## src/rtl/pipe_pkg.sv

```systemverilog
// Shared pipeline package: bubble encoding, stage record type and RV32I
// field-slice helpers used by decode and the hazard controller.
package pipe_pkg;

  localparam logic [31:0] NOP_INSN = 32'h0000_0013;  // addi x0,x0,0
  localparam logic [31:0] RESET_PC = 32'h0100_0000;

  // One pipeline stage record: instruction word, its PC, and a valid flag
  // that distinguishes real instructions from injected bubbles.
  typedef struct packed {
    logic [31:0] insn;
    logic [31:0] pc;
    logic        valid;
  } stage_t;

  localparam stage_t BUBBLE = '{insn: NOP_INSN, pc: 32'h0000_0000, valid: 1'b0};

  // Bubble built around a caller-chosen NOP encoding.
  function automatic stage_t make_bubble(input logic [31:0] nop);
    stage_t s;
    s.insn  = nop;
    s.pc    = 32'h0000_0000;
    s.valid = 1'b0;
    return s;
  endfunction

  function automatic logic [6:0] opcode(input logic [31:0] insn);
    return insn[6:0];
  endfunction

  function automatic logic [4:0] rd(input logic [31:0] insn);
    return insn[11:7];
  endfunction

  function automatic logic [2:0] funct3(input logic [31:0] insn);
    return insn[14:12];
  endfunction

  function automatic logic [4:0] rs1(input logic [31:0] insn);
    return insn[19:15];
  endfunction

  function automatic logic [4:0] rs2(input logic [31:0] insn);
    return insn[24:20];
  endfunction

  function automatic logic [6:0] funct7(input logic [31:0] insn);
    return insn[31:25];
  endfunction

endpackage

```

## src/rtl/pipe_stage_sequencer_if.sv

```systemverilog
// Bus between the pipeline backbone and its surroundings (imem fetch port,
// hazard/forwarding controller, decode). The master side is the controller
// and fetch source; the slave side is the sequencer itself.
// Optional macro PIPE_PERF_CNT_EN adds the performance counter signals.
interface pipe_stage_sequencer_if;

  logic [31:0] f_insn;
  logic        f_valid;
  logic        stall;
  logic        pc_sel;
  logic [31:0] pc_target;

  logic [31:0] f_pc;
  logic [31:0] d_insn;
  logic [31:0] x_insn;
  logic [31:0] m_insn;
  logic [31:0] w_insn;
  logic [31:0] d_pc;
  logic [31:0] x_pc;
  logic [31:0] m_pc;
  logic [31:0] w_pc;
  logic        d_valid;
  logic        x_valid;
  logic        m_valid;
  logic        w_valid;

`ifdef PIPE_PERF_CNT_EN
  logic [31:0] stall_cnt;
  logic [31:0] flush_cnt;
  logic [31:0] retire_cnt;

  modport master (
    output f_insn, f_valid, stall, pc_sel, pc_target,
    input  f_pc, d_insn, x_insn, m_insn, w_insn,
    input  d_pc, x_pc, m_pc, w_pc,
    input  d_valid, x_valid, m_valid, w_valid,
    input  stall_cnt, flush_cnt, retire_cnt
  );

  modport slave (
    input  f_insn, f_valid, stall, pc_sel, pc_target,
    output f_pc, d_insn, x_insn, m_insn, w_insn,
    output d_pc, x_pc, m_pc, w_pc,
    output d_valid, x_valid, m_valid, w_valid,
    output stall_cnt, flush_cnt, retire_cnt
  );
`else
  modport master (
    output f_insn, f_valid, stall, pc_sel, pc_target,
    input  f_pc, d_insn, x_insn, m_insn, w_insn,
    input  d_pc, x_pc, m_pc, w_pc,
    input  d_valid, x_valid, m_valid, w_valid
  );

  modport slave (
    input  f_insn, f_valid, stall, pc_sel, pc_target,
    output f_pc, d_insn, x_insn, m_insn, w_insn,
    output d_pc, x_pc, m_pc, w_pc,
    output d_valid, x_valid, m_valid, w_valid
  );
`endif

endinterface

```

## src/rtl/pipe_stage_reg.sv

```systemverilog
// Single pipeline stage register. Resets to a bubble; 'bubble' overrides
// 'load', and with neither asserted the stage holds its contents.
module pipe_stage_reg
  import pipe_pkg::*;
#(
  parameter logic [31:0] BUBBLE_INSN = 32'h0000_0013
) (
  input  logic   clock,
  input  logic   reset,
  input  logic   load,
  input  logic   bubble,
  input  stage_t d,
  output stage_t q
);

  stage_t stage_r;

  // Stage state: bubble injection wins over a normal load, otherwise hold.
  always_ff @(posedge clock or posedge reset) begin
    if (reset) begin
      stage_r <= make_bubble(BUBBLE_INSN);
    end else if (bubble) begin
      stage_r <= make_bubble(BUBBLE_INSN);
    end else if (load) begin
      stage_r <= d;
    end else begin
      stage_r <= stage_r;
    end
  end

  assign q = stage_r;

endmodule

```

## src/rtl/pipe_stage_sequencer.sv

```systemverilog
// Five-stage RV32I pipeline backbone: fetch PC plus the D, X, M and W stage
// registers. Applies the controller's stall/redirect decisions, which only
// take effect when X holds a real instruction. All outputs come straight
// from registers, so stall/pc_sel never reach an output combinationally.
// Optional macro PIPE_PERF_CNT_EN adds stall/flush/retire counters.
module pipe_stage_sequencer #(
  parameter logic [31:0] RESET_PC = 32'h0100_0000,
  parameter logic [31:0] NOP_INSN = 32'h0000_0013
) (
  input logic                  clock,
  input logic                  reset,
  pipe_stage_sequencer_if.slave bus
);

  import pipe_pkg::*;

  logic [31:0] f_pc_r;
  logic [31:0] f_pc_nxt_s;
  logic        redir_s;
  logic        hold_s;
  logic        d_bubble_s;
  logic        d_load_s;
  logic        x_bubble_s;
  stage_t      f_rec_s;
  stage_t      d_q_s;
  stage_t      x_q_s;
  stage_t      m_q_s;
  stage_t      w_q_s;

  // Effective requests, stage controls and next fetch PC (redir > hold > f_valid).
  always_comb begin
    redir_s    = bus.pc_sel & x_q_s.valid;
    hold_s     = bus.stall & x_q_s.valid & ~redir_s;
    d_bubble_s = 1'b0;
    d_load_s   = 1'b0;
    x_bubble_s = 1'b0;
    f_pc_nxt_s = f_pc_r;
    f_rec_s.insn  = bus.f_insn;
    f_rec_s.pc    = f_pc_r;
    f_rec_s.valid = 1'b1;
    if (redir_s) begin
      // Squash the two wrong-path slots; the branch itself moves on to M.
      d_bubble_s = 1'b1;
      x_bubble_s = 1'b1;
      f_pc_nxt_s = bus.pc_target & 32'hFFFF_FFFC;
    end else if (hold_s) begin
      // Freeze fetch and D; X takes a bubble while X moves to M.
      d_load_s   = 1'b0;
      x_bubble_s = 1'b1;
      f_pc_nxt_s = f_pc_r;
    end else if (!bus.f_valid) begin
      // Fetch not ready: D gets a bubble, the rest keeps draining.
      d_bubble_s = 1'b1;
      f_pc_nxt_s = f_pc_r;
    end else begin
      d_load_s   = 1'b1;
      f_pc_nxt_s = f_pc_r + 32'd4;
    end
  end

  // Fetch program counter.
  always_ff @(posedge clock or posedge reset) begin
    if (reset) begin
      f_pc_r <= RESET_PC;
    end else begin
      f_pc_r <= f_pc_nxt_s;
    end
  end

  pipe_stage_reg #(.BUBBLE_INSN(NOP_INSN)) u_d_stage (
    .clock (clock),
    .reset (reset),
    .load  (d_load_s),
    .bubble(d_bubble_s),
    .d     (f_rec_s),
    .q     (d_q_s)
  );

  pipe_stage_reg #(.BUBBLE_INSN(NOP_INSN)) u_x_stage (
    .clock (clock),
    .reset (reset),
    .load  (1'b1),
    .bubble(x_bubble_s),
    .d     (d_q_s),
    .q     (x_q_s)
  );

  pipe_stage_reg #(.BUBBLE_INSN(NOP_INSN)) u_m_stage (
    .clock (clock),
    .reset (reset),
    .load  (1'b1),
    .bubble(1'b0),
    .d     (x_q_s),
    .q     (m_q_s)
  );

  pipe_stage_reg #(.BUBBLE_INSN(NOP_INSN)) u_w_stage (
    .clock (clock),
    .reset (reset),
    .load  (1'b1),
    .bubble(1'b0),
    .d     (m_q_s),
    .q     (w_q_s)
  );

  assign bus.f_pc    = f_pc_r;
  assign bus.d_insn  = d_q_s.insn;
  assign bus.d_pc    = d_q_s.pc;
  assign bus.d_valid = d_q_s.valid;
  assign bus.x_insn  = x_q_s.insn;
  assign bus.x_pc    = x_q_s.pc;
  assign bus.x_valid = x_q_s.valid;
  assign bus.m_insn  = m_q_s.insn;
  assign bus.m_pc    = m_q_s.pc;
  assign bus.m_valid = m_q_s.valid;
  assign bus.w_insn  = w_q_s.insn;
  assign bus.w_pc    = w_q_s.pc;
  assign bus.w_valid = w_q_s.valid;

`ifdef PIPE_PERF_CNT_EN
  logic [31:0] stall_cnt_r;
  logic [31:0] flush_cnt_r;
  logic [31:0] retire_cnt_r;

  // Performance counters: effective holds, effective redirects, retires in W.
  always_ff @(posedge clock or posedge reset) begin
    if (reset) begin
      stall_cnt_r  <= 32'd0;
      flush_cnt_r  <= 32'd0;
      retire_cnt_r <= 32'd0;
    end else begin
      stall_cnt_r  <= hold_s      ? stall_cnt_r + 32'd1  : stall_cnt_r;
      flush_cnt_r  <= redir_s     ? flush_cnt_r + 32'd1  : flush_cnt_r;
      retire_cnt_r <= w_q_s.valid ? retire_cnt_r + 32'd1 : retire_cnt_r;
    end
  end

  assign bus.stall_cnt  = stall_cnt_r;
  assign bus.flush_cnt  = flush_cnt_r;
  assign bus.retire_cnt = retire_cnt_r;
`endif

endmodule
```

## src/flat_wrapper.sv

```systemverilog
// flat-port wrapper written by rule: the top's interface ports become plain ports
module pipe_stage_sequencer_flat import pipe_pkg::*;
#(
  parameter logic [31:0] RESET_PC = 32'h0100_0000,
  parameter logic [31:0] NOP_INSN = 32'h0000_0013
)
  (clock, reset, bus_f_insn, bus_f_valid, bus_stall, bus_pc_sel, bus_pc_target, bus_f_pc, bus_d_insn, bus_x_insn, bus_m_insn, bus_w_insn, bus_d_pc, bus_x_pc, bus_m_pc, bus_w_pc, bus_d_valid, bus_x_valid, bus_m_valid, bus_w_valid);
  pipe_stage_sequencer_if bus_i ();
  input logic clock;
  input logic reset;
  input wire logic [$bits(bus_i.f_insn)-1:0] bus_f_insn;
  input wire logic [$bits(bus_i.f_valid)-1:0] bus_f_valid;
  input wire logic [$bits(bus_i.stall)-1:0] bus_stall;
  input wire logic [$bits(bus_i.pc_sel)-1:0] bus_pc_sel;
  input wire logic [$bits(bus_i.pc_target)-1:0] bus_pc_target;
  output wire logic [$bits(bus_i.f_pc)-1:0] bus_f_pc;
  output wire logic [$bits(bus_i.d_insn)-1:0] bus_d_insn;
  output wire logic [$bits(bus_i.x_insn)-1:0] bus_x_insn;
  output wire logic [$bits(bus_i.m_insn)-1:0] bus_m_insn;
  output wire logic [$bits(bus_i.w_insn)-1:0] bus_w_insn;
  output wire logic [$bits(bus_i.d_pc)-1:0] bus_d_pc;
  output wire logic [$bits(bus_i.x_pc)-1:0] bus_x_pc;
  output wire logic [$bits(bus_i.m_pc)-1:0] bus_m_pc;
  output wire logic [$bits(bus_i.w_pc)-1:0] bus_w_pc;
  output wire logic [$bits(bus_i.d_valid)-1:0] bus_d_valid;
  output wire logic [$bits(bus_i.x_valid)-1:0] bus_x_valid;
  output wire logic [$bits(bus_i.m_valid)-1:0] bus_m_valid;
  output wire logic [$bits(bus_i.w_valid)-1:0] bus_w_valid;
  assign bus_i.f_insn = bus_f_insn;
  assign bus_i.f_valid = bus_f_valid;
  assign bus_i.stall = bus_stall;
  assign bus_i.pc_sel = bus_pc_sel;
  assign bus_i.pc_target = bus_pc_target;
  assign bus_f_pc = bus_i.f_pc;
  assign bus_d_insn = bus_i.d_insn;
  assign bus_x_insn = bus_i.x_insn;
  assign bus_m_insn = bus_i.m_insn;
  assign bus_w_insn = bus_i.w_insn;
  assign bus_d_pc = bus_i.d_pc;
  assign bus_x_pc = bus_i.x_pc;
  assign bus_m_pc = bus_i.m_pc;
  assign bus_w_pc = bus_i.w_pc;
  assign bus_d_valid = bus_i.d_valid;
  assign bus_x_valid = bus_i.x_valid;
  assign bus_m_valid = bus_i.m_valid;
  assign bus_w_valid = bus_i.w_valid;
  pipe_stage_sequencer #(.RESET_PC(RESET_PC), .NOP_INSN(NOP_INSN)) u_core (.clock(clock), .reset(reset), .bus(bus_i));
endmodule
```

## config.mk

```make
export PLATFORM = asap7
export DESIGN_NAME = pipe_stage_sequencer_flat
export DESIGN_NICKNAME = d
export VERILOG_FILES = /design/src/rtl/pipe_pkg.sv /design/src/rtl/pipe_stage_sequencer_if.sv /design/src/rtl/pipe_stage_reg.sv /design/src/rtl/pipe_stage_sequencer.sv /design/src/flat_wrapper.sv
export SDC_FILE = /design/constraint.sdc
export NUM_CORES = 1
export LEC_CHECK = 0
export ABC_CLOCK_PERIOD_IN_PS = 3140
export BUFFER_PORTS_ARGS = -buffer_cell BUFx2_ASAP7_75t_R
export CORE_MARGIN = 3
export CORE_UTILIZATION = 35
export CORNER = TC
export CTS_BUF_LIST = BUFx8_ASAP7_75t_R
export DETAILED_ROUTE_END_ITERATION = 16
export PLACE_DENSITY = 0.7
export SYNTH_ARGS = -nofsm -noshare
export SYNTH_HDL_FRONTEND = slang
export SYNTH_SLANG_ARGS = --single-unit
```

## constraint.sdc

```tcl
# times in ps, capacitances in fF
create_clock -name clock -period 3140 [get_ports clock]
set_input_delay 314 -clock clock [delete_from_list [all_inputs] [get_ports clock]]
set_output_delay 314 -clock clock [all_outputs]
set_load 5 [all_outputs]
```

# Yosys cells after proc, flatten, opt, wreduce, memory -nomap -nowiden
# Cells that the tools add are included.
# totals
register_bits	292
input_bits	69
output_inout_bits	292
elab_cells	36
# op_classes
add_sub_neg	1
n_eq_ne	1
n_mux	14
bitwise	4
n_reduce_logical	3
# ops
op	n
65-bit two-way mux	3
32-bit two-way mux	3
32-bit by 3-bit adder with 32-bit output (second input constant)	1
1-bit two-way mux	8
2-bit nonzero test	2
1-bit bitwise AND	3
2-bit by 1-bit != test with 1-bit output (second input constant)	1
2-bit AND reduction	1
1-bit inverter	1

# Depth between registers and ports, before layout
# Gate-level depths: netlist (run 1).
# logic_depth
ltp_word	7
mapped_depth	7
ltp_nobuf	5

# By module
# From an unflattened synthesis (run 1), not the netlist that was laid out.
# unflattened
cells_unflattened	1611
area_unflattened_um2	224.765
# by_module_without_submodules
module	instances	cells_per_inst	area_per_inst_um2	seq_area_each_um2
pipe_stage_reg	4	348	48.916	24.640
pipe_stage_sequencer	1	219	29.102	11.372

# Worst setup path before layout (run 1)
# Ideal clock, no wire load.
# synth_timing
kind	input -> register
from	input bus_f_valid
to	register u_core.f_pc_r[13] (netlist: u_core.bus.f_pc[13])
arrival_ps	480.9
t_required_ps	3120.9
path_slack_ps	2640.0
cell_stages	6
n_path_buf	1
cell_sequence	INVx1 AO21x1 BUFx2 OR4x1 XNOR2x2 AO21x1
# synth_between
elab_chain_cells	2
# synth_lines
item	line	rtl
start, declared	flat_wrapper.sv:12	input wire logic [$bits(bus_i.f_valid)-1:0] bus_f_valid;
2-bit nonzero test (no line)	-	
2-bit AND reduction (no line)	-	
end signal, assigned	pipe_stage_sequencer.sv:66	f_pc_r <= f_pc_nxt_s;
end, declared	pipe_stage_sequencer.sv:17	logic [31:0] f_pc_r;
# No other way between the ends.
# A chain may end at the register's enable or synchronous reset.

# Worst setup path after layout (run 1)
# layout_timing
from	input bus_f_valid
to	register u_core.f_pc_r[14] (netlist: u_core.bus.f_pc[14])
# Same word-level chain as after synthesis.

==> reports/summary.txt, run 1 <==
Worst setup path category: input port to flop
Site Rows: 76
Vias per cell: 6.08
Antenna cells: 0
DIE HEIGHT: 26.9 µm
Most frequent cells in the layout: BUFx2, INVx1, DFFASRHQNx1, TIEHIx1, AND2x2
First-pass GRT wire length: 6.29 mm
Flop and latch count out of synthesis: 282
Root Driver: BUFx8
Routability Congestion: 0.553
Buffers on Ports: 348
# IOs: 361
Crit-path leading delay family: buffers and inverters
Synthesized netlist cell count: 906
RSZ-0062 raised after global routing: no
Layout area overhead: 31.3%
Worst Path Required: 3201 ps
Status: completed
Final setup margin: 2538 ps
Startpoint types: input port
CTS tree: done
Starting Density: 35.8%
Crit. Startpoint: bus_f_valid
Die area: 726 µm²
Worst-path maximum fanout: 61
Worst-margin pin slew: 299 ps
Most common cell after layout, fill and taps aside: BUFx2
FF-to-FF Start: u_core.u_x_stage.q[0]
Cts repair resizes: 0
Critical path buffer and inverter count: 2
Endpoints failing setup: 0
DR WL/cell: 2.55 µm
Fin nets: 1609
Hold Path Class: flop to flop
CP arrival: 663 ps
Crit path time final: 602 ps
Post-synthesis sequential area ratio: 69.6%
Largest net degree at the start of global routing: 93
Clk buf depth: 3
Pwr Density: 1370 nW/µm²
Max stage delay on crit path: 95 ps
Static Leakage: 124 nW
Post-Syn Area per Cell: 0.169 µm²
Die width: 26.9 µm
Final hold viol count: 0
Worst-Skew Late Latency: 83 ps
Total GRT Usage: 7.09%
Worst setup EP type: flop
Clock Skew: 5.69 ps
Post-route DRC: 0
CTS clk-pin slew, worst paths: 15 ps
Hold Buf Count CTS: 0
H-Tree Depth: 2
Tcrit/Tclk final: 19.2%
Number of routed nets with antenna violations: 0
Setup TNS: 0 ps
Worst hold start: u_core.u_m_stage.q[23]
Total number of yosys warnings: 1
Pre-CTS setup slack: 2447 ps
Synth Cell Area: 154 µm²
Core footprint: 429 µm²
Layout cell share with drive strength beyond 1: 32.5%
Final HPWL DP: 3.43 mm
MaxCap Viol Count: 0
Max_slew headroom: 6.65%
Number of global-route vias before repair: 9778
Multi-input gate area: 30.2 µm²
Fill count: 2068
Max-slew violations: 0
Clk sinks: 282
Crit path top cell by count: AO21x1
Via Count: 10400
Maximum vdd ir drop: 557 µV
Crit-path slowest cell: AO21x1
Synth cell types: 29
Drt total wl: 4.37 mm
Achievable frequency: 1660 MHz
CTS buffer count: 36
Congestion Overflow GR: 0
CP Cell Sequence: BUFx2 -> INVx1 -> AO21x1 -> OR5x1 -> XNOR2x2 -> AO21x1
Register area: 107 µm²
Postcts setup bufs: 0
Initial DRC Count: 322
TritonRoute pass-1 iters: 5
[report_power, final]
group          internal, W  switching, W  leakage [nW]
combinational    0.0000276     0.0000581          68.0
clock            0.0000483     0.0000373          11.1
sequential       0.0000976    0.00000809          44.6
total             0.000173      0.000103           124
[final cells by class]
cell class	instances	area share, %
flip-flops and latches	282	53.0
multi-input cells	283	15.0
repair buffers	355	12.9
tie cells	292	6.34
inverters	290	6.31
clock buffers	44	3.82
well taps	152	2.20
clock inverters	14	0.376
[layer usage]
metal	part of all wire (%)	vias to the layer above	routed length (µm)	track usage [%]
M1	-	3735	-	-
M2	30	5654	1290	12.6
M3	44	752	1910	12.8
M4	15	264	671	5.31
M5	11	0	496	4.64
M6	0	0	0	0
M7	0	-	0	0
[per-stage QoR]
| step | instance area [µm²] | power [W] | utilization (%) | hold slack (ps) | instances |
|---|---|---|---|---|---|
| after floorplan | 166 | 0.000167 | - | 54.8 | 1196 |
| after detailed placement | 193 | 0.000194 | 45.0 | 49.1 | 1654 |
| after global routing | 202 | 0.000288 | 47.0 | 44.9 | 1712 |
| after global placement | 193 | 0.000194 | 45.0 | 48.8 | 1654 |
| final | 202 | 0.000277 | 47.0 | 44.3 | 1712 |
| after CTS | 202 | 0.000280 | 47.0 | 43.9 | 1712 |
[worst paths after layout]
path                       slack, ps                     end  cells past startpoint
setup / recovery                2538     u_core.bus.f_pc[14]                      6
max in group asynchronous       2565  u_core.u_w_stage.q[36]                      4
hold / removal                    44  u_core.u_w_stage.q[23]                      1
setup reg to reg                2777     u_core.bus.f_pc[16]                      6
hold reg to reg                   44  u_core.u_w_stage.q[23]                      1
min in group asynchronous        273  u_core.u_w_stage.q[20]                      2
[cells by family (layout without fill, tap and decap cells)]
logic type      after synthesis  in the layout  share of synthesized area [%]
other cells                   2            292                         0.0570
simple gates                146            146                           8.71
flops                       282            282                           69.6
buf+inv                     339            703                           10.6
compound gates              124            124                           9.60
xor+xnor                     13             13                           1.38
[flip-flops by register name, indices dropped and copies added (netlist names)]
name / cells
u_core.u_d_stage.q: 63
u_core.u_m_stage.q: 63
u_core.u_w_stage.q: 63
u_core.u_x_stage.q: 63
u_core.bus.f_pc: 30
[synthesized netlist by cell type]
master       count  area, µm²
AND4x1           1      0.102
AO21x1          33       2.89
OR4x2            1      0.117
AO221x1          2      0.292
TIEHIx1          1     0.0437
OA21x2           1      0.102
TIELOx1          1     0.0437
OA211x2          3      0.350
AO211x2          1      0.233
BUFx2           48       3.50
AO32x1          64       7.46
BUFx6f           1      0.146
AND3x1          20       1.75
OAI21x1          8      0.933
NOR3x1           3      0.481
NAND2x1          3      0.262
OA22x2           3      0.437
INVx1          290       12.7
OR2x2            8      0.700
XNOR2x2         11       1.76
OR4x1           13       1.33
AND2x2          65       5.69
OR3x1           24       2.10
XNOR2x1          2      0.350
AO31x2           7       1.63
AOI221x1         2      0.408
DFFASRHQNx1    282        107
NOR2x1           3      0.262
OR5x1            5      0.583
(Power assumes the default switching activity.)
==> run 2, diff against run 1 <==
Settings changed: ABC_CLOCK_PERIOD_IN_PS 3140 to 599.
Clock period 3140 ps to 599 ps, I/O delays scaled along.
==> run 2 against run 1 <==
  * Worst hold slack got worse by 39 ps
  * Critical path depth rose by 1
  * Global-route usage rose by 0.13 points
  * Setup slack got worse by 2300 ps
  * Highest routed layer unchanged
  * Sequential share of layout area fell by 0.87 points
  * Clock power rose to 5.3 times the previous value
  * Routed wire length rose by 2.6%
  * Total power rose to 5.3 times the previous value
  * Final cell count rose by 2.2%
  * Clock skew fell by 0.41 ps
==> reports/summary.txt, run 2 (same netlist as run 1, synthesis figures left out) <==
CTS clk-pin slew, worst paths: 16 ps (was 15 ps)
Die area: 726 µm² (unchanged)
Max-slew violations: 0 (unchanged)
CTS tree: done (unchanged)
Largest net degree at the start of global routing: 136 (was 93)
Clk buf depth: 3 (unchanged)
Setup TNS: 0 ps (unchanged)
Final HPWL DP: 3.48 mm (was 3.43 mm)
Static Leakage: 127 nW (was 124 nW)
Status: completed (unchanged)
Most common cell after layout, fill and taps aside: BUFx2 (unchanged)
Starting Density: 35.8% (unchanged)
Antenna cells: 0 (unchanged)
TritonRoute pass-1 iters: 4 (was 5)
Final Instance Count excl. Fillers: 1750 (was 1712)
Layout area overhead: 33.5% (was 31.3%)
H-Tree Depth: 2 (unchanged)
Hold Path Class: input port to flop (was flop to flop)
Max_slew headroom: 4.39% (was 6.65%)
Post-route DRC: 0 (unchanged)
Achievable frequency: 2750 MHz
Routability Congestion: 0.549 (was 0.553)
Cts repair resizes: 0 (unchanged)
DR WL/cell: 2.56 µm (was 2.55 µm)
Placed inst area: 193 µm² (about the same)
Layout cell share with drive strength beyond 1: 34.4% (was 32.5%)
Maximum vdd ir drop: 3550 µV (was 557 µV)
Worst setup EP type: flop (unchanged)
RSZ-0062 raised after global routing: no (unchanged)
Fin nets: 1647 (was 1609)
Total GRT Usage: 7.22% (was 7.09%)
Clk sinks: 282 (unchanged)
Number of global-route vias before repair: 9931 (was 9778)
Postcts setup bufs: 0 (unchanged)
Worst setup path category: flop to flop (was input port to flop)
Congestion Overflow GR: 0 (unchanged)
Core footprint: 429 µm² (unchanged)
Startpoint types: flop (was input port)
# IOs: 361 (unchanged)
Tot Pwr: 0.00146 W (was 0.000277 W)
CTS buffer count: 35 (was 36)
Site Rows: 76 (unchanged)
Final hold viol count: 0 (unchanged)
Number of routed nets with antenna violations: 0 (unchanged)
Endpoints failing setup: 0 (unchanged)
CP arrival: 439 ps (was 663 ps)
MaxCap Viol Count: 0 (unchanged)
Cell area after layout: 205 µm² (was 202 µm²)
Crit path time final: 364 ps
Hold Buf Count CTS: 36 (was 0)
Initial DRC Count: 220 (was 322)
Worst Path Required: 674 ps (was 3201 ps)
Tcrit/Tclk final: 60.7%
DIE HEIGHT: 26.9 µm (unchanged)
Worst-Skew Late Latency: 83 ps (about the same)
Vias per cell: 6.11 (was 6.08)
Dpl cells: 1655 (was 1654)
Worst-margin pin slew: 306 ps (was 299 ps)
Die width: 26.9 µm (unchanged)
Clock Skew: 5.29 ps (was 5.69 ps)
First-pass GRT wire length: 6.42 mm (was 6.29 mm)
Most frequent cells in the layout: BUFx2, INVx1, DFFASRHQNx1, TIEHIx1, AND2x2 (unchanged)
Root Driver: BUFx8 (unchanged)
Buffers on Ports: 348 (unchanged)
Worst-path maximum fanout: 24 (was 61)
Fill count: 2078 (was 2068)
Pwr Density: 7130 nW/µm² (was 1370 nW/µm²)
Drt total wl: 4.48 mm (was 4.37 mm)
Via Count: 10700 (was 10400)
## run 2: cell count changes in the layout (fill, tap and decap cells not counted)
cell	delta
BUFx2	+37
INVx1	-4
INVx2	+2
BUFx10	+1
BUFx24	+1
BUFx3	+1
BUFx6f	-1
INVx3	+1
INVx4	-1
INVx8	+1
## run 2: final timing paths
check | depth (start not counted) | from | slack (ps) | end
min in group asynchronous | 4 | reset | 20 | u_core.u_x_stage.q[15]
max in group asynchronous | 5 | reset | 409 | u_core.u_d_stage.q[48]
max | 7 | u_core.u_x_stage.q[0] | 235 | u_core.bus.f_pc[30]
max reg2reg | 7 | u_core.u_x_stage.q[0] | 235 | u_core.bus.f_pc[30]
min | 3 | bus_pc_target[26] | 5 | u_core.bus.f_pc[26]
min reg2reg | 1 | u_core.u_m_stage.q[44] | 43 | u_core.u_w_stage.q[44]
## run 2: cell type report
type                       instances  area (µm²)  area share, %
clock buffer                      44        7.70           3.76
clock inverter                    13       0.773          0.377
inverter                         290        12.8           6.24
multi-input combinational        283        30.2           14.8
sequential                       282         107           52.2
tap                              152        4.43           2.16
tie                              292        12.8           6.23
timing repair buffer             394        29.3           14.3
## run 2: routing by layer
metal,wire (µm),up-vias,share of wire [%],global-route usage [%]
M7,0,-,0,0
M6,0,0,0,0
M5,444,0,9.9,4.10
M4,662,266,15,4.92
M3,2040,839,46,13.8
M2,1340,5781,30,12.9
M1,-,3810,-,-
## run 2: power breakdown
group / internal (W) / switching (W) / total [W]
Combinational: 0.000149 / 0.000308 / 0.000456
Clock: 0.000253 / 0.000198 / 0.000452
Sequential: 0.000511 / 0.0000422 / 0.000554
## run 2: per-stage QoR
stage | utilization (%) | hold slack (ps) | setup WS [ps]
final | 47.8 | 5.10 | 235
after global placement | 45.1 | 48.8 | 228
after global routing | 47.8 | 0.310 | 222
after CTS | 47.7 | 1.53 | 243
after floorplan | - | 54.8 | 172
after detailed placement | 45.1 | 49.1 | 221
## run 2: critical path, stage by stage (launching register included)
cell	delay, ps
DFFASRHQNx1	64
INVx1	33
BUFx3	50
NAND2x1	63
BUFx3	52
AND2x2	33
OAI21x1	10
OA211x2	37
